The PDK used here is ASAP7 with modified .lib files: the timing, capacitance and power values were changed, while the .lef, .gds and wire RC files are unchanged. All results below are for the modified .lib, and differ from what the original PDK gives.

[config.mk]
export PLATFORM = asap7
export DESIGN_NAME = xif_issue_queue_flat
export DESIGN_NICKNAME = d
export VERILOG_FILES = /design/src/rtl/xif_issue_queue_if.sv /design/src/rtl/xif_issue_queue.sv /design/src/flat_wrapper.sv
export SDC_FILE = /design/constraint.sdc
export NUM_CORES = 1
export LEC_CHECK = 0
export BUFFER_PORTS_ARGS = -buffer_cell BUFx3_ASAP7_75t_R
export CAP_MARGIN = 20
export CORE_UTILIZATION = 61
export CORNER = TC
export CTS_CLUSTER_SIZE = 12
export DETAILED_ROUTE_END_ITERATION = 16
export GPL_TIMING_DRIVEN = 0
export PLACE_DENSITY = 0.83
export SLEW_MARGIN = 20
export SYNTH_ARGS = -nofsm -noshare
export SYNTH_HDL_FRONTEND = slang
export SYNTH_SLANG_ARGS = --single-unit
export TC_NLDM_LIB_FILES = /design/modified/asap7sc7p5t_AO_RVT_TT_nldm_211120.lib /design/modified/asap7sc7p5t_INVBUF_RVT_TT_nldm_220122.lib /design/modified/asap7sc7p5t_OA_RVT_TT_nldm_211120.lib /design/modified/asap7sc7p5t_SIMPLE_RVT_TT_nldm_211120.lib /design/modified/asap7sc7p5t_SEQ_RVT_TT_nldm_220123.lib
[constraint.sdc]
# times in ps, capacitances in fF
create_clock -name ck -period 440 [get_ports ck]
set_input_delay 22 -clock ck [delete_from_list [all_inputs] [get_ports ck]]
set_output_delay 22 -clock ck [all_outputs]
set_load 2 [all_outputs]
[src/rtl/xif_issue_queue_if.sv]
// Signal bundle between the CORE-V-XIF issue/commit side and the FPU dispatch side
// of xif_issue_queue. The master drives issue, commit, flush and dispatch_ready.
interface xif_issue_queue_if #(
    parameter int DEPTH       = 4,
    parameter int X_ID_WIDTH  = 4,
    parameter int INSTR_WIDTH = 32
);
    localparam int CNT_WIDTH = $clog2(DEPTH + 1);

    logic                   flush;
    logic                   issue_valid;
    logic                   issue_ready;
    logic                   issue_accept;
    logic [INSTR_WIDTH-1:0] issue_instr;
    logic [X_ID_WIDTH-1:0]  issue_id;
    logic                   commit_valid;
    logic [X_ID_WIDTH-1:0]  commit_id;
    logic                   commit_kill;
    logic                   dispatch_valid;
    logic                   dispatch_ready;
    logic [INSTR_WIDTH-1:0] dispatch_instr;
    logic [X_ID_WIDTH-1:0]  dispatch_id;
    logic [CNT_WIDTH-1:0]   occupancy;
    logic                   empty;
    logic                   full;

    modport master (
        output flush, issue_valid, issue_accept, issue_instr, issue_id,
               commit_valid, commit_id, commit_kill, dispatch_ready,
        input  issue_ready, dispatch_valid, dispatch_instr, dispatch_id,
               occupancy, empty, full
    );

    modport slave (
        input  flush, issue_valid, issue_accept, issue_instr, issue_id,
               commit_valid, commit_id, commit_kill, dispatch_ready,
        output issue_ready, dispatch_valid, dispatch_instr, dispatch_id,
               occupancy, empty, full
    );
endinterface

[src/rtl/xif_issue_queue.sv]
// In-order issue queue between XIF issue/commit and the FPU pipeline: holds accepted
// instructions, records commit/kill per entry, dispatches committed heads, drops killed ones.
module xif_issue_queue #(
    parameter int DEPTH       = 4,
    parameter int X_ID_WIDTH  = 4,
    parameter int INSTR_WIDTH = 32
) (
    input  logic             ck,
    input  logic             rst_n,
    xif_issue_queue_if.slave bus
);
    localparam int PTR_WIDTH = $clog2(DEPTH);
    localparam int CNT_WIDTH = $clog2(DEPTH + 1);

    logic [DEPTH-1:0]       valid_q;
    logic [DEPTH-1:0]       committed_q;
    logic [DEPTH-1:0]       killed_q;
    logic [X_ID_WIDTH-1:0]  id_q    [DEPTH];
    logic [INSTR_WIDTH-1:0] instr_q [DEPTH];
    logic [PTR_WIDTH-1:0]   rd_ptr;
    logic [PTR_WIDTH-1:0]   wr_ptr;
    logic [CNT_WIDTH-1:0]   count;

    logic full_w;
    logic issue_ready_w;
    logic head_valid;
    logic dispatch_valid_w;
    logic auto_pop;
    logic pop;
    logic enq;

    assign full_w           = (count == CNT_WIDTH'(DEPTH));
    assign issue_ready_w    = !full_w && rst_n;
    assign head_valid       = valid_q[rd_ptr];
    assign dispatch_valid_w = head_valid && committed_q[rd_ptr] && !killed_q[rd_ptr];
    assign auto_pop         = head_valid && killed_q[rd_ptr];
    assign pop              = (dispatch_valid_w && bus.dispatch_ready) || auto_pop;
    assign enq              = bus.issue_valid && issue_ready_w && bus.issue_accept;

    // Scan entries in age order starting at the head; slot k is k places behind it.
    logic [PTR_WIDTH-1:0] scan_idx [DEPTH];
    logic [DEPTH-1:0]     match_age;

    for (genvar k = 0; k < DEPTH; k++) begin : g_scan
        assign scan_idx[k]  = rd_ptr + PTR_WIDTH'(k);
        assign match_age[k] = valid_q[scan_idx[k]] && !committed_q[scan_idx[k]]
                              && !killed_q[scan_idx[k]] && (id_q[scan_idx[k]] == bus.commit_id);
    end

    logic                 hit;
    logic [PTR_WIDTH-1:0] hit_idx;

    // NOTE: every always_comb output gets a default first, so no path leaves it unassigned (no latch).
    always_comb begin
        hit     = 1'b0;
        hit_idx = '0;
        for (int k = DEPTH - 1; k >= 0; k--) begin
            if (match_age[k]) begin
                hit     = 1'b1;
                hit_idx = scan_idx[k];
            end
        end
    end

    logic commit_hit;
    logic commit_new;

    assign commit_hit = bus.commit_valid && hit;
    // With no older match, a commit naming the instruction being enqueued lands on the new entry.
    assign commit_new = bus.commit_valid && !hit && (bus.commit_id == bus.issue_id);

    // NOTE: state is updated with non-blocking assignments so every reader sees pre-edge values.
    always_ff @(posedge ck or negedge rst_n) begin
        if (!rst_n) begin
            valid_q     <= '0;
            committed_q <= '0;
            killed_q    <= '0;
            rd_ptr      <= '0;
            wr_ptr      <= '0;
            count       <= '0;
            // NOTE: payload storage is reset too, so the head outputs read 0 out of reset.
            for (int i = 0; i < DEPTH; i++) begin
                id_q[i]    <= '0;
                instr_q[i] <= '0;
            end
        end else if (bus.flush) begin
            valid_q     <= '0;
            committed_q <= '0;
            killed_q    <= '0;
            rd_ptr      <= '0;
            wr_ptr      <= '0;
            count       <= '0;
        end else begin
            if (pop) begin
                valid_q[rd_ptr]     <= 1'b0;
                committed_q[rd_ptr] <= 1'b0;
                killed_q[rd_ptr]    <= 1'b0;
                rd_ptr              <= rd_ptr + PTR_WIDTH'(1);
            end
            if (commit_hit) begin
                if (bus.commit_kill) killed_q[hit_idx]    <= 1'b1;
                else                 committed_q[hit_idx] <= 1'b1;
            end
            if (enq) begin
                valid_q[wr_ptr]     <= 1'b1;
                committed_q[wr_ptr] <= commit_new && !bus.commit_kill;
                killed_q[wr_ptr]    <= commit_new && bus.commit_kill;
                id_q[wr_ptr]        <= bus.issue_id;
                instr_q[wr_ptr]     <= bus.issue_instr;
                wr_ptr              <= wr_ptr + PTR_WIDTH'(1);
            end
            count <= count + CNT_WIDTH'(enq) - CNT_WIDTH'(pop);
        end
    end

    assign bus.issue_ready    = issue_ready_w;
    assign bus.dispatch_valid = dispatch_valid_w;
    assign bus.dispatch_instr = instr_q[rd_ptr];
    assign bus.dispatch_id    = id_q[rd_ptr];
    assign bus.occupancy      = count;
    assign bus.empty          = (count == '0);
    assign bus.full           = full_w;
endmodule

[src/flat_wrapper.sv]
// flat-port wrapper written by rule: the top's interface ports become plain ports
module xif_issue_queue_flat 
#(
    parameter int DEPTH       = 4,
    parameter int X_ID_WIDTH  = 4,
    parameter int INSTR_WIDTH = 32
)
  (ck, rst_n, bus_flush, bus_issue_valid, bus_issue_accept, bus_issue_instr, bus_issue_id, bus_commit_valid, bus_commit_id, bus_commit_kill, bus_dispatch_ready, bus_issue_ready, bus_dispatch_valid, bus_dispatch_instr, bus_dispatch_id, bus_occupancy, bus_empty, bus_full);
  xif_issue_queue_if #(.DEPTH(DEPTH), .X_ID_WIDTH(X_ID_WIDTH), .INSTR_WIDTH(INSTR_WIDTH)) bus_i ();
  input  logic ck;
  input  logic rst_n;
  input wire logic [$bits(bus_i.flush)-1:0] bus_flush;
  input wire logic [$bits(bus_i.issue_valid)-1:0] bus_issue_valid;
  input wire logic [$bits(bus_i.issue_accept)-1:0] bus_issue_accept;
  input wire logic [$bits(bus_i.issue_instr)-1:0] bus_issue_instr;
  input wire logic [$bits(bus_i.issue_id)-1:0] bus_issue_id;
  input wire logic [$bits(bus_i.commit_valid)-1:0] bus_commit_valid;
  input wire logic [$bits(bus_i.commit_id)-1:0] bus_commit_id;
  input wire logic [$bits(bus_i.commit_kill)-1:0] bus_commit_kill;
  input wire logic [$bits(bus_i.dispatch_ready)-1:0] bus_dispatch_ready;
  output wire logic [$bits(bus_i.issue_ready)-1:0] bus_issue_ready;
  output wire logic [$bits(bus_i.dispatch_valid)-1:0] bus_dispatch_valid;
  output wire logic [$bits(bus_i.dispatch_instr)-1:0] bus_dispatch_instr;
  output wire logic [$bits(bus_i.dispatch_id)-1:0] bus_dispatch_id;
  output wire logic [$bits(bus_i.occupancy)-1:0] bus_occupancy;
  output wire logic [$bits(bus_i.empty)-1:0] bus_empty;
  output wire logic [$bits(bus_i.full)-1:0] bus_full;
  assign bus_i.flush = bus_flush;
  assign bus_i.issue_valid = bus_issue_valid;
  assign bus_i.issue_accept = bus_issue_accept;
  assign bus_i.issue_instr = bus_issue_instr;
  assign bus_i.issue_id = bus_issue_id;
  assign bus_i.commit_valid = bus_commit_valid;
  assign bus_i.commit_id = bus_commit_id;
  assign bus_i.commit_kill = bus_commit_kill;
  assign bus_i.dispatch_ready = bus_dispatch_ready;
  assign bus_issue_ready = bus_i.issue_ready;
  assign bus_dispatch_valid = bus_i.dispatch_valid;
  assign bus_dispatch_instr = bus_i.dispatch_instr;
  assign bus_dispatch_id = bus_i.dispatch_id;
  assign bus_occupancy = bus_i.occupancy;
  assign bus_empty = bus_i.empty;
  assign bus_full = bus_i.full;
  xif_issue_queue #(.DEPTH(DEPTH), .X_ID_WIDTH(X_ID_WIDTH), .INSTR_WIDTH(INSTR_WIDTH)) u_core (.ck(ck), .rst_n(rst_n), .bus(bus_i));
endmodule
[asap7_excerpts/config.mk]
# Excerpt of asap7/config.mk
# A value set with ?= is a default, which the design's own settings replace.
export DONT_USE_CELLS          = *x1p*_ASAP7* *xp*_ASAP7*
export DONT_USE_CELLS          += SDF* ICG*
export IO_PLACER_H             ?= M4
export IO_PLACER_V             ?= M5
export MIN_ROUTING_LAYER       ?= M2
export MIN_CLK_ROUTING_LAYER   ?= M4
export MAX_ROUTING_LAYER       ?= M7
[asap7_excerpts/tech.lef]
# Excerpt of asap7/lef/asap7_tech_1x_201209.lef
LAYER M2
  TYPE ROUTING ;
  DIRECTION HORIZONTAL ;
  WIDTH 0.018 ;
  PITCH 0.045 0.036 ;
END M2
LAYER M3
  TYPE ROUTING ;
  DIRECTION VERTICAL ;
  PITCH 0.036 ;
  WIDTH 0.018 ;
END M3
LAYER M4
  TYPE ROUTING ;
  DIRECTION HORIZONTAL ;
  PITCH 0.048 ;
  WIDTH 0.024 ;
END M4
LAYER M5
  TYPE ROUTING ;
  DIRECTION VERTICAL ;
  PITCH 0.048 ;
  WIDTH 0.024 ;
END M5
LAYER M6
  TYPE ROUTING ;
  DIRECTION HORIZONTAL ;
  PITCH 0.064 ;
  WIDTH 0.032 ;
END M6
LAYER M7
  TYPE ROUTING ;
  DIRECTION VERTICAL ;
  PITCH 0.064 ;
  WIDTH 0.032 ;
  TYPE ROUTING ;
  DIRECTION VERTICAL ;
END M7
# Excerpt of asap7/lef/asap7sc7p5t_28_R_1x_220121a.lef
SITE asap7sc7p5t
  CLASS CORE ;
  SIZE 0.054 BY 0.270 ;
END asap7sc7p5t
[asap7_excerpts/setRC.tcl]
# Excerpt of asap7/setRC.tcl
# kohm/um and fF/um, for estimates until the routed wires are extracted.
set_layer_rc -layer M2 -resistance 4.62311E-02 -capacitance 1.84542E-01
set_layer_rc -layer M3 -resistance 3.63251E-02 -capacitance 1.53955E-01
set_layer_rc -layer M4 -resistance 2.03083E-02 -capacitance 1.89434E-01
set_layer_rc -layer M5 -resistance 1.93005E-02 -capacitance 1.71593E-01
set_layer_rc -layer M6 -resistance 1.18619E-02 -capacitance 1.76146E-01
set_layer_rc -layer M7 -resistance 1.25311E-02 -capacitance 1.47030E-01
set_wire_rc -signal -resistance 3.23151E-02 -capacitance 1.73323E-01
set_wire_rc -clock -resistance 5.13971E-02 -capacitance 1.44549E-01
[asap7_excerpts/modified/cells.lib]
/* modified .lib: these are not the original PDK's values */
/* An excerpt, not the whole library; the values are the modified ones that the flow read. It holds,
   for a selection of cell families, the type with the most total area after synthesis of the first
   run. It also covers part of the worst setup path after synthesis of the first run. Some of that
   path's arcs have their delay table, with only the index points near the path's slews and loads.
   Where several tables fit an arc's edges, the slowest sets its delay; tables that set no delay on
   this path are left out. Further tables are examples, with their first few index points only. All
   files have the units and conditions of the first. Everything else is left out. */
/* /design/modified/asap7sc7p5t_AO_RVT_TT_nldm_211120.lib (modified) */
library (asap7sc7p5t_AO_RVT_TT_nldm_211120) {
  delay_model : table_lookup;
  capacitive_load_unit (1,ff);
  leakage_power_unit : "1pW";
  time_unit : "1ps";
  voltage_unit : "1V";
  input_threshold_pct_fall : 50;
  input_threshold_pct_rise : 50;
  nom_voltage : 0.7;
  output_threshold_pct_fall : 50;
  output_threshold_pct_rise : 50;
  slew_lower_threshold_pct_fall : 10;
  slew_lower_threshold_pct_rise : 10;
  slew_upper_threshold_pct_fall : 90;
  slew_upper_threshold_pct_rise : 90;
  lu_table_template (delay_template_7x7_x1) {
    variable_1 : input_net_transition;
    variable_2 : total_output_net_capacitance;
  }
  power_lut_template (power_template_7x7_x1) {
    variable_1 : input_transition_time;
    variable_2 : total_output_net_capacitance;
  }
  cell (AO21x1_ASAP7_75t_R) {
    area : 0.08748;
    leakage_power () {
      value : 200.199;
    }
    pin (Y) {
      direction : output;
      function : "(A1 * A2) + (B)";
      timing () {
        related_pin : "A2";
        timing_sense : positive_unate;
        timing_type : combinational;
        cell_fall (delay_template_7x7_x1) {
          index_1 ("5, 10");
          index_2 ("0.72, 1.44");
          values ( \
            "12.4735, 14.4644", \
            "13.4118, 15.4051" \
          );
        }
      }
      internal_power () {
        related_pin : "B";
        when : "(!A1 * !A2)";
        rise_power (power_template_7x7_x1) {
          index_1 ("5, 10, 20");
          index_2 ("0.72, 1.44");
          values ( \
            "0.133415, 0.138766", \
            "0.127924, 0.132973", \
            "0.122544, 0.126799" \
          );
        }
      }
    }
    pin (A1) {
      direction : input;
      capacitance : 0.417019;
    }
    pin (A2) {
      direction : input;
      capacitance : 0.427515;
    }
    pin (B) {
      direction : input;
      capacitance : 0.428053;
    }
  }
}
/* /design/modified/asap7sc7p5t_INVBUF_RVT_TT_nldm_220122.lib (modified) */
library (asap7sc7p5t_INVBUF_RVT_TT_nldm_211120) {
  lu_table_template (delay_template_7x7_x1) {
    variable_1 : input_net_transition;
    variable_2 : total_output_net_capacitance;
  }
  power_lut_template (power_template_7x7_x1) {
    variable_1 : input_transition_time;
    variable_2 : total_output_net_capacitance;
  }
  cell (BUFx2_ASAP7_75t_R) {
    area : 0.0729;
    leakage_power () {
      value : 289.223;
    }
    pin (Y) {
      direction : output;
      function : "A";
      timing () {
        related_pin : "A";
        timing_sense : positive_unate;
        timing_type : combinational;
        cell_fall (delay_template_7x7_x1) {
          index_1 ("5, 10, 20, 40");
          index_2 ("1.44, 2.88, 5.76, 11.52");
          values ( \
            "16.6221, 19.3659, 24.1025, 32.8128", \
            "18.1389, 20.9022, 25.6393, 34.3501", \
            "21.4509, 24.1372, 28.814, 37.6166", \
            "27.2442, 30.0794, 34.8351, 43.5811" \
          );
        }
      }
      internal_power () {
        related_pin : "A";
        rise_power (power_template_7x7_x1) {
          index_1 ("5, 10, 20");
          index_2 ("1.44, 2.88, 5.76");
          values ( \
            "0.156414, 0.163894, 0.170648", \
            "0.153133, 0.159992, 0.167641", \
            "0.146305, 0.150683, 0.155595" \
          );
        }
      }
    }
    pin (A) {
      direction : input;
      capacitance : 0.55565;
    }
  }
  cell (INVx1_ASAP7_75t_R) {
    area : 0.04374;
    leakage_power () {
      value : 67.018;
    }
    pin (Y) {
      direction : output;
      function : "!A";
      timing () {
        related_pin : "A";
        timing_sense : negative_unate;
        timing_type : combinational;
        cell_rise (delay_template_7x7_x1) {
          index_1 ("5, 10");
          index_2 ("0.72, 1.44, 2.88");
          values ( \
            "4.07522, 5.80634, 9.18954", \
            "5.13262, 6.85338, 10.2146" \
          );
        }
      }
    }
    pin (A) {
      direction : input;
      capacitance : 0.502142;
    }
  }
}
/* /design/modified/asap7sc7p5t_OA_RVT_TT_nldm_211120.lib (modified) */
library (asap7sc7p5t_OA_RVT_TT_nldm_211120) {
  lu_table_template (delay_template_7x7_x1) {
    variable_1 : input_net_transition;
    variable_2 : total_output_net_capacitance;
  }
  cell (OA211x2_ASAP7_75t_R) {
    area : 0.11664;
    leakage_power () {
      value : 266.189;
    }
    pin (Y) {
      direction : output;
      function : "(A1 * B * C) + (A2 * B * C)";
      timing () {
        related_pin : "A1";
        timing_sense : positive_unate;
        timing_type : combinational;
        cell_fall (delay_template_7x7_x1) {
          index_1 ("10, 20, 40");
          index_2 ("1.44, 2.88");
          values ( \
            "30.2714, 33.8888", \
            "32.4266, 36.0631", \
            "36.9968, 40.5861" \
          );
        }
      }
    }
    pin (A1) {
      direction : input;
      capacitance : 0.356307;
    }
    pin (A2) {
      direction : input;
      capacitance : 0.377343;
    }
    pin (B) {
      direction : input;
      capacitance : 0.287483;
    }
    pin (C) {
      direction : input;
      capacitance : 0.295251;
    }
  }
}
/* /design/modified/asap7sc7p5t_SIMPLE_RVT_TT_nldm_211120.lib (modified) */
library (asap7sc7p5t_SIMPLE_RVT_TT_nldm_211120) {
  lu_table_template (delay_template_7x7_x1) {
    variable_1 : input_net_transition;
    variable_2 : total_output_net_capacitance;
  }
  cell (AND2x2_ASAP7_75t_R) {
    area : 0.08748;
    pin (Y) {
      direction : output;
      function : "(A * B)";
      timing () {
        related_pin : "B";
        timing_sense : positive_unate;
        timing_type : combinational;
        cell_rise (delay_template_7x7_x1) {
          index_1 ("5, 10");
          index_2 ("1.44, 2.88");
          values ( \
            "11.8263, 14.0298", \
            "12.8356, 15.0349" \
          );
        }
      }
    }
    pin (A) {
      direction : input;
      capacitance : 0.381828;
    }
    pin (B) {
      direction : input;
      capacitance : 0.415794;
    }
  }
  cell (AND3x1_ASAP7_75t_R) {
    area : 0.08748;
    leakage_power () {
      value : 191.444;
    }
    pin (Y) {
      direction : output;
      function : "(A * B * C)";
    }
    pin (A) {
      direction : input;
      capacitance : 0.465906;
    }
    pin (B) {
      direction : input;
      capacitance : 0.436882;
    }
    pin (C) {
      direction : input;
      capacitance : 0.436309;
    }
  }
  cell (FAx1_ASAP7_75t_R) {
    area : 0.20412;
    leakage_power () {
      value : 286.455;
    }
    pin (CON) {
      direction : output;
      function : "(!A * !B) + (!A * !CI) + (!B * !CI)";
      timing () {
        related_pin : "CI";
        timing_sense : negative_unate;
        timing_type : combinational;
        when : "(!A * B)";
        cell_rise (delay_template_7x7_x1) {
          index_1 ("5, 10");
          index_2 ("0.72, 1.44");
          values ( \
            "13.7116, 18.0255", \
            "14.8535, 19.1494" \
          );
        }
      }
    }
    pin (SN) {
      direction : output;
      function : "(A * B * !CI) + (A * !B * CI) + (!A * B * CI) + (!A * !B * !CI)";
    }
    pin (A) {
      direction : input;
      capacitance : 1.99139;
    }
    pin (B) {
      direction : input;
      capacitance : 2.17641;
    }
    pin (CI) {
      direction : input;
      capacitance : 1.62896;
    }
  }
  cell (NAND2x1_ASAP7_75t_R) {
    area : 0.08748;
    leakage_power () {
      value : 228.089;
    }
    pin (Y) {
      direction : output;
      function : "(!A) + (!B)";
      timing () {
        related_pin : "B";
        timing_sense : negative_unate;
        timing_type : combinational;
        cell_fall (delay_template_7x7_x1) {
          index_1 ("5, 10, 20, 40");
          index_2 ("1.44, 2.88");
          values ( \
            "4.58968, 6.79524", \
            "5.44549, 7.63969", \
            "6.94766, 9.40522", \
            "8.95658, 12.2786" \
          );
        }
      }
    }
    pin (A) {
      direction : input;
      capacitance : 1.02979;
    }
    pin (B) {
      direction : input;
      capacitance : 1.02994;
    }
  }
  cell (NOR2x1_ASAP7_75t_R) {
    area : 0.08748;
    leakage_power () {
      value : 115.709;
    }
    pin (Y) {
      direction : output;
      function : "(!A * !B)";
      timing () {
        related_pin : "A";
        timing_sense : negative_unate;
        timing_type : combinational;
        cell_rise (delay_template_7x7_x1) {
          index_1 ("5, 10");
          index_2 ("0.72, 1.44");
          values ( \
            "5.41275, 7.04902", \
            "6.28966, 7.93885" \
          );
        }
      }
    }
    pin (A) {
      direction : input;
      capacitance : 0.811102;
    }
    pin (B) {
      direction : input;
      capacitance : 0.823916;
    }
  }
  cell (OR4x1_ASAP7_75t_R) {
    area : 0.10206;
    leakage_power () {
      value : 209.631;
    }
    pin (Y) {
      direction : output;
      function : "(A) + (B) + (C) + (D)";
      timing () {
        related_pin : "A";
        timing_sense : positive_unate;
        timing_type : combinational;
        cell_rise (delay_template_7x7_x1) {
          index_1 ("5, 10, 20");
          index_2 ("0.72, 1.44, 2.88");
          values ( \
            "8.90769, 10.9311, 14.7742", \
            "10.0263, 12.0401, 15.8869", \
            "11.9502, 13.9651, 17.8169" \
          );
        }
      }
    }
    pin (A) {
      direction : input;
      capacitance : 0.572328;
    }
    pin (B) {
      direction : input;
      capacitance : 0.529781;
    }
    pin (C) {
      direction : input;
      capacitance : 0.525866;
    }
    pin (D) {
      direction : input;
      capacitance : 0.544543;
    }
  }
  cell (TIEHIx1_ASAP7_75t_R) {
    area : 0.04374;
    leakage_power () {
      value : 1.01713;
    }
    pin (H) {
      direction : output;
      function : "1";
    }
  }
  cell (XNOR2x2_ASAP7_75t_R) {
    area : 0.16038;
    leakage_power () {
      value : 560.593;
    }
    pin (Y) {
      direction : output;
      function : "(A * B) + (!A * !B)";
      timing () {
        related_pin : "B";
        timing_sense : negative_unate;
        timing_type : combinational;
        when : "!A";
        cell_rise (delay_template_7x7_x1) {
          index_1 ("5, 10, 20");
          index_2 ("1.44, 2.88");
          values ( \
            "27.0729, 30.2433", \
            "28.5479, 31.6971", \
            "31.4133, 34.5863" \
          );
        }
      }
    }
    pin (A) {
      direction : input;
      capacitance : 0.778124;
    }
    pin (B) {
      direction : input;
      capacitance : 0.752278;
    }
  }
}
/* /design/modified/asap7sc7p5t_SEQ_RVT_TT_nldm_220123.lib (modified) */
library (asap7sc7p5t_SEQ_RVT_TT_nldm_220123) {
  lu_table_template (delay_template_7x7) {
    variable_1 : input_net_transition;
    variable_2 : total_output_net_capacitance;
  }
  power_lut_template (passive_power_template_7x1) {
    variable_1 : input_transition_time;
  }
  cell (DFFASRHQNx1_ASAP7_75t_R) {
    area : 0.37908;
    leakage_power () {
      value : 328.953;
    }
    pin (QN) {
      direction : output;
      function : "IQN";
      timing () {
        related_pin : "CLK";
        timing_sense : non_unate;
        timing_type : rising_edge;
        cell_fall (delay_template_7x7) {
          index_1 ("5, 10, 20");
          index_2 ("2.88, 5.76, 11.52");
          values ( \
            "58.478, 70.1614, 88.9662", \
            "59.9825, 71.6658, 90.4748", \
            "62.9064, 74.5918, 93.4023" \
          );
        }
      }
    }
    pin (CLK) {
      direction : input;
      capacitance : 0.361061;
      internal_power () {
        when : "(!D * !RESETN * !SETN * !QN)";
        rise_power (passive_power_template_7x1) {
          index_1 ("5, 10, 20");
          values ( \
            "0.202931, 0.200722, 0.197013" \
          );
        }
      }
    }
    pin (D) {
      direction : input;
      capacitance : 0.43811;
    }
    pin (RESETN) {
      direction : input;
      capacitance : 0.577036;
    }
    pin (SETN) {
      direction : input;
      capacitance : 0.841971;
    }
    ff (IQN,IQNN) {
      clear : "!SETN";
      clocked_on : "CLK";
      next_state : "!D";
      preset : "!RESETN";
    }
  }
}
Results with the modified .lib:
The excerpt's cells in the synthesized netlist of the first run
- cells by type (cell ; count ; area (µm²)):
    DFFASRHQNx1 ; 163 ; 61.790
    AO21x1 ; 232 ; 20.295
    BUFx2 ; 255 ; 18.590
    NOR2x1 ; 146 ; 12.772
    OA211x2 ; 68 ; 7.932
    NAND2x1 ; 61 ; 5.336
    AND3x1 ; 49 ; 4.287
    INVx1 ; 98 ; 4.287
    XNOR2x2 ; 19 ; 3.047
    AND2x2 ; 20 ; 1.750
    OR4x1 ; 6 ; 0.612
    FAx1 ; 1 ; 0.204
    TIEHIx1 ; 1 ; 0.044
    other types (19) ; 105 ; 13.093
    all cells ; 1224 ; 154.038

Cell delays on the worst setup path before layout of the first run
Ideal clock, no wire load.
- kind: register to register
- launch clock arrival: 0.0 ps
- arcs (cell ; arc ; edge in and out ; input slew (ps) ; fanout ; load capacitance (fF) ; arc delay (ps)):
    DFFASRHQNx1 ; CLK to QN ; rise to fall ; 0.0 ; 4 ; 3.49 ; 59.5
    BUFx2 ; A to Y ; fall to fall ; 36.6 ; 10 ; 8.26 ; 37.6
    BUFx2 ; A to Y ; fall to fall ; 29.0 ; 10 ; 4.59 ; 29.6
    OA211x2 ; A1 to Y ; fall to fall ; 18.2 ; 2 ; 1.28 ; 31.6
    AO21x1 ; B to Y ; fall to fall ; 13.8 ; 2 ; 0.80 ; 15.4
    AO21x1 ; A2 to Y ; fall to fall ; 6.9 ; 1 ; 0.41 ; 12.0
    OA21x2 ; B to Y ; fall to fall ; 5.2 ; 1 ; 0.56 ; 14.0
    BUFx2 ; A to Y ; fall to fall ; 7.7 ; 8 ; 4.95 ; 23.6
    XNOR2x2 ; B to Y ; fall to rise ; 18.9 ; 2 ; 1.78 ; 31.8
    NAND2x1 ; B to Y ; rise to fall ; 13.7 ; 1 ; 1.63 ; 6.3
    FAx1 ; CI to CON ; fall to rise ; 7.8 ; 1 ; 0.77 ; 14.7
    XNOR2x2 ; A to Y ; rise to fall ; 26.4 ; 1 ; 0.67 ; 36.6
    XNOR2x2 ; B to Y ; fall to rise ; 9.0 ; 1 ; 0.42 ; 26.0
    AND2x2 ; B to Y ; rise to rise ; 7.9 ; 1 ; 0.44 ; 10.9
- arrival: 349.6 ps
- data required time: 424.2 ps
- path slack: 74.7 ps

Results with the modified .lib:
==> metrics.yaml, run 1 <==
finalNonFillerCells: 1711
fin_util_pct: 74.8
status: "finished, final reports clean"
max-cap-violations: 0
fin_crit_sh_pct: 97.1
synth_top_area_share_pct: 40.1
hold_viol: 0
fp-row-count: 58
vias: 11700
dr.pass1.iters: 6
setup_violations: 0
min-delay-start: "bus_issue_id[3]"
synthTopCellsByCount: "BUFx2 (255), AO21x1 (232), DFFASRHQNx1 (163)"
ys_seq_area_share_pct: 40.1
grt_util_all_layers_pct: 13.0
io_buffers: 88
cp-start-kind: "flop"
m3RoutedLength_mm: 1.74
slew_viol_final: 0
finClkSkew_ps: 6.57
synth.largest_area_cell: "DFFASRHQNx1"
wl_m2_mm: 1.14
place_congestion: 0.593
worstPathCellList: "BUFx3, BUFx2, BUFx2, BUFx2, BUFx2, OA211x2, AO21x1, BUFx2, BUFx3"
slowest_stage: "DFFASRHQNx1"
r2r_end: "u_core.bus.occupancy[2]"
placed_area_um2: 173
drt_iter0_drc: 319
reg2reg_slack_ps: 42
crit_type: "flop to output pin"
worstHoldPathCells: 5
finalSetupTns_ps: 0
wire_per_inst_um: 1.98
routed_wl_mm: 3.39
dpl.cell_count: 1592
drtAntennaViolNets: 0
cp.depth: 9
grt_pass1_wl_mm: 5.40
end_kind: "output pin"
p_switching_uw: 379
syn_avg_cell_area_um2: 0.126
yosys-top-cells-area: "DFFASRHQNx1 (40%), AO21x1 (13%), BUFx2 (12%)"
dp_hpwl_mm: 2.37
internal-power_uw: 856
multiInputGateArea_um2: 68.2
hp-class: "primary input to flop"
worst-path-max-fanout: 10
clk_pin_slew_ps: 14
grt_max_degree: 61
r2r_start: "u_core.rd_ptr[0]"
yosysMostFrequentCell: "BUFx2"
final_cell_area_um2: 185
start_util_pct: 62.2
die_h_um: 17.9
max_freq_mhz: 2340
critPathMaxStageDelay_ps: 67
crit_required_ps: 418
tightest_slew_ps: 162
cts.sink_count: 163
synthCells: 1224
fin_ws_ps: 12.6
ys.warnings.count: 1
hold_end: "u_core.id_q[15]"
power_mw: 1.24
coreArea_um2: 248
synth_top_flop_cell: "DFFASRHQNx1"
seq_area_um2: 61.8
post-place-ws_ps: 43.3
crit_family: "buffers and inverters"
rsz0062_at_grt: "false"
pwr-share-clk_pct: 28.1
power_frac_seq_pct: 32.3
wl_m4_um: 434
dr.max_layer_used: "M5"
peakVddDrop_mv: 2.84
htree_num_levels: 4
grt_overflow: 0
leakage_nw: 282
drive_above_1_share_pct: 38.5
critPathBufInv: 7
post-route-drc-count: 0
hold_ws_ps: 3.32
combPwrFrac_pct: 39.6
die_x_um: 17.9
crit_path_frequent_cell: "BUFx2"
p_sw_share_pct: 30.7
cp_data_arrival_time_ps: 405
clock_latency_ps: 78
p_per_area_nw_per_um2: 6660
dieArea_um2: 320
nFillCells: 1284
relSlewSlack_pct: 49.2
io_pins: 91
numCtsBuffers: 17
viasPerCell: 6.81
synth_cell_type_count: 32
ys_ff_latch: 163
synth-async-reset-ratio_pct: 100
fin_nets: 1632
cts_tree: "done"
antenna_cells: 0
r2r_cells: 15
fin_crit_ps: 427
root_buffer: "BUFx4"
syn2layout_area_growth_pct: 20.3
first_global_vias: 10900
clockBufferDepth: 2
synth.cell_area_um2: 154
## final cells by class
class                   count  area share (%)
multi-input cells         696            36.8
flip-flops and latches    163            33.3
plain buffers             266            10.7
repair buffers            178            8.11
tie cells                 163            3.85
inverters                  98            2.31
clock buffers              19            2.12
well taps                 116            1.82
clock inverters            12            1.01
## power by group through the flow
stage / sequential, mW / combinational [mW] / clock (mW)
3_5_place_dp: 0.405 / 0.473 / 0
4_1_cts: 0.399 / 0.488 / 0.347
2_1_floorplan: 0.400 / 0.378 / 0
3_3_place_gp: 0.404 / 0.466 / 0
6_report: 0.399 / 0.489 / 0.347
5_1_grt: 0.402 / 0.511 / 0.362
## state kept, by name, summed over array words and instances, names as in the netlist
| name | cells |
|---|---|
| u_core.bus.occupancy | 3 |
| u_core.committed_q | 4 |
| u_core.id_q | 16 |
| u_core.instr_q | 128 |
| u_core.killed_q | 4 |
| u_core.rd_ptr | 2 |
| u_core.valid_q | 4 |
| u_core.wr_ptr | 2 |
## worst max path at each step
| stage | from | end | slack, ps |
|---|---|---|---|
| 6_report | u_core.rd_ptr[0] | bus_dispatch_instr[9] | 13 |
| 3_5_place_dp | u_core.rd_ptr[0] | u_core.bus.occupancy[2] | 43 |
| 2_1_floorplan | u_core.rd_ptr[0] | u_core.bus.occupancy[2] | 75 |
| 4_1_cts | u_core.rd_ptr[0] | bus_dispatch_instr[9] | 6 |
| 5_1_grt | u_core.rd_ptr[0] | bus_dispatch_instr[13] | 3 |
| 3_3_place_gp | rst_n | u_core.instr_q[72] | 37 |
## placed cells by master (no fill, tap or decap), drive strengths merged
cell type / count
CKINVDC: 3
NOR3: 2
OR5: 5
AND3: 49
AND4: 14
BUF: 463
AO211: 4
AO22: 2
OR2: 1
AOI21: 8
NAND3: 1
OR3: 6
OA21: 17
AOI22: 2
DFFASRHQN: 163
NAND2: 61
OAI21: 9
FA: 1
XOR2: 11
TIEHI: 163
AO21: 232
AOI211: 2
NOR2: 146
AND5: 4
OA211: 68
OR4: 6
AND2: 20
INV: 107
XNOR2: 25
## layer usage
metal  global-route usage (%)  vias to the layer above
M1                          -                     4407
M2                       30.8                     6255
M3                       27.2                      917
M4                       2.78                       76
M5                       2.57                        0
M6                          0                        0
M7                          0                        -
## logic make-up after synthesis
| group | synth area share [%] |
|---|---|
| buffers and inverters | 15.6 |
| AOI/OAI and AO/OA | 21.9 |
| and+or+nand+nor | 18.4 |
| DFF | 40.1 |
| xor gates and xnor gates | 3.81 |
| adders and majority gates | 0.133 |
| other | 0.0284 |
## what timing repair did
item                                    CTS  global route
setup buffers                             0             2
hold endpoints to repair                194             1
hold buffers                             85             1
resized for setup                         0             2
endpoints found under the setup margin    0            28
## worst min-delay path, cell delays in order
cell and delay, ps:
BUFx2 14, BUFx3 17, AND3x1 9, AO21x1 11, BUFx2 15
Note: power is estimated with default switching activity, not from simulation.
==> run 2, diff against run 1 <==
--- a/config.mk
+++ b/config.mk
@@ -7,2 +7,3 @@
 export LEC_CHECK = 0
+export ABC_AREA = 1
 export BUFFER_PORTS_ARGS = -buffer_cell BUFx3_ASAP7_75t_R
@@ -14,3 +15,3 @@
 export GPL_TIMING_DRIVEN = 0
-export PLACE_DENSITY = 0.83
+export PLACE_DENSITY = 0.82
 export SLEW_MARGIN = 20
--- a/constraint.sdc
+++ b/constraint.sdc
@@ -4,2 +4,2 @@
 set_output_delay 22 -clock ck [all_outputs]
-set_load 2 [all_outputs]
+set_load 1 [all_outputs]
Results with the modified .lib:
==> run 2 against run 1 <==
Compared with the run above: first-iteration DRC count shrank 16%; sequential share of layout area is 1.6 points lower; routed wire length is 4.7% higher; final cell count grew 6.5%; clock power rose by 9.8%; die area is 4.9% higher.
==> metrics.yaml, run 2 <==
status: "finished, final reports clean"
vias: 12400
root_buffer: "BUFx4"
ys_seq_area_share_pct: 38.0
cp_data_arrival_time_ps: 326
top_register: "u_core.instr_q"
synth-async-reset-ratio_pct: 100
reg.largest.list: "u_core.instr_q: 128 flops, u_core.id_q: 16 flops"
wire_per_inst_um: 1.95
fp-row-count: 60
final_cell_area_um2: 195
postCtsSetupBuffers: 0
grt_max_degree: 50
grt_util_all_layers_pct: 12.8
slew_viol_final: 0
crit_family: "buffers and inverters"
ys_ff_latch: 163
worstPathCellList: "BUFx6f, BUFx6f, NOR2x1, BUFx2, AO22x1, AO221x1, BUFx2, BUFx3"
tightest_slew_ps: 107
synth_top_flop_cell: "DFFASRHQNx1"
crit_required_ps: 418
routed_wl_mm: 3.55
synth.largest_area_cell: "DFFASRHQNx1"
clock_latency_ps: 77
die_h_um: 18.3
cts_tree: "done"
dr.pass1.iters: 4
die_x_um: 18.3
drtAntennaViolNets: 0
viasPerCell: 6.78
synth_cell_type_count: 35
start_util_pct: 61.7
min-delay-start: "bus_commit_valid"
fin_nets: 1739
worst-path-max-fanout: 10
critPathBufInv: 5
slowest_stage: "DFFASRHQNx1"
cts.sink_count: 163
fin_crit_sh_pct: 79.1
synth.cell_area_um2: 163
cts_hold_buffers: 91
io_pins: 91
leakage_nw: 292
peakVddDrop_mv: 3.07
cp-start-kind: "flop"
hp-class: "primary input to flop"
coreArea_um2: 263
startpoint: "u_core.rd_ptr[1]"
yosys-top-cells-area: "DFFASRHQNx1 (38%), BUFx2 (10%), AO21x1 (8.0%)"
io_buffers: 88
p_per_area_nw_per_um2: 5450
largest_reg_flops: 128
dp_hpwl_mm: 2.55
crit_type: "flop to output pin"
critPathMaxStageDelay_ps: 68
syn_avg_cell_area_um2: 0.123
max-cap-violations: 0
synthCells: 1326
htree_num_levels: 4
final_cell_mix: "BUFx2 (318), INVx1 (199), DFFASRHQNx1 (163), TIEHIx1 (163), AO21x1 (149)"
end_kind: "output pin"
setup_violations: 0
placed_area_um2: 182
drt_iter0_drc: 267
finalSetupTns_ps: 0
numCtsBuffers: 17
clk_pin_slew_ps: 15
r2r_start: "u_core.rd_ptr[1]"
place_congestion: 0.559
cts_resized: 0
yosysMostFrequentCell: "BUFx2"
final_common_cell: "BUFx2"
finClkSkew_ps: 5.41
relSlewSlack_pct: 66.7
drive_above_1_share_pct: 30.6
max_freq_mhz: 2870
synthTopCellsByCount: "BUFx2 (226), INVx1 (198), DFFASRHQNx1 (163)"
ys.warnings.count: 1
first_global_vias: 11400
hold_viol: 0
rsz0062_at_grt: "false"
post-route-drc-count: 0
dieArea_um2: 336
grt_pass1_wl_mm: 5.64
synth_top_area_share_pct: 38.0
grt_overflow: 0
syn2layout_area_growth_pct: 19.9
clockBufferDepth: 2
fin_crit_ps: 348
antenna_cells: 0
-- run 2: where the power goes --
group | total (mW) | internal [mW] | leakage, nW | switching (mW)
registers | 0.294 | 0.275 | 27.9 | 0.0191
logic | 0.388 | 0.222 | 247 | 0.166
clock network | 0.381 | 0.219 | 17.0 | 0.162
-- run 2: final timing paths --
check                                           to  slack, ps  cells past startpoint
hold reg to reg                u_core.instr_q[123]         64                      3
hold / removal                  u_core.killed_q[2]        0.6                      6
min in group asynchronous       u_core.instr_q[73]          8                      5
max in group asynchronous      u_core.instr_q[119]        354                      6
setup / recovery            bus_dispatch_instr[19]         92                      8
setup reg to reg           u_core.bus.occupancy[2]        153                     11
-- run 2: worst min-delay path, stage by stage --
cell and delay [ps]:
BUFx2 14, BUFx3 14, INVx1 11, NOR3x1 15, AOI21x1 9, NOR2x2 4
-- run 2: layout make-up --
cell class	count	area [µm²]
tap	120	3.50
multi-input combinational	703	71.5
sequential	163	61.8
timing repair buffer	183	15.6
clock buffer	20	4.68
inverter	209	9.42
clock inverter	11	1.55
tie	163	7.13
buffer	250	19.9
fill	1348	68.3
-- run 2: per-layer routing --
metal	vias to the layer above	wire length (µm)	share of wire [%]	GRT usage, %
M1	4660	-	-	-
M5	0	92	2.6	2.82
M2	6658	1200	34	30.3
M4	94	440	12	2.42
M3	946	1810	51	27.2
M6	0	0	0	0
M7	-	0	0	0
-- run 2: cells by family (layout without fill, tap and decap cells) --
| logic type | Yosys count | count (layout) | synth area share (%) |
|---|---|---|---|
| AO/OA/AOI/OAI | 283 | 283 | 18.4 |
| XOR/XNOR | 4 | 4 | 0.404 |
| adder cells (fa/ha/maj) | 1 | 1 | 0.126 |
| buffers and inverters | 459 | 673 | 18.0 |
| flip-flops | 163 | 163 | 38.0 |
| other | 1 | 163 | 0.0269 |
| AND/OR/NAND/NOR | 415 | 415 | 25.0 |
-- run 2: through the flow --
step | hold WS [ps] | cells | power, mW | setup slack [ps] | util, %
floorplan | 3.59 | 1488 | 0.579 | 178 | -
global placement | 51.4 | 1696 | 0.664 | 38.0 | 68.7
detailed placement | 36.9 | 1699 | 0.672 | 129 | 69.1
CTS | 0.0961 | 1821 | 1.06 | 92.2 | 74.0
global route | 0.0417 | 1822 | 1.10 | 79.6 | 74.1
finish | 0.606 | 1822 | 1.06 | 92.1 | 74.1
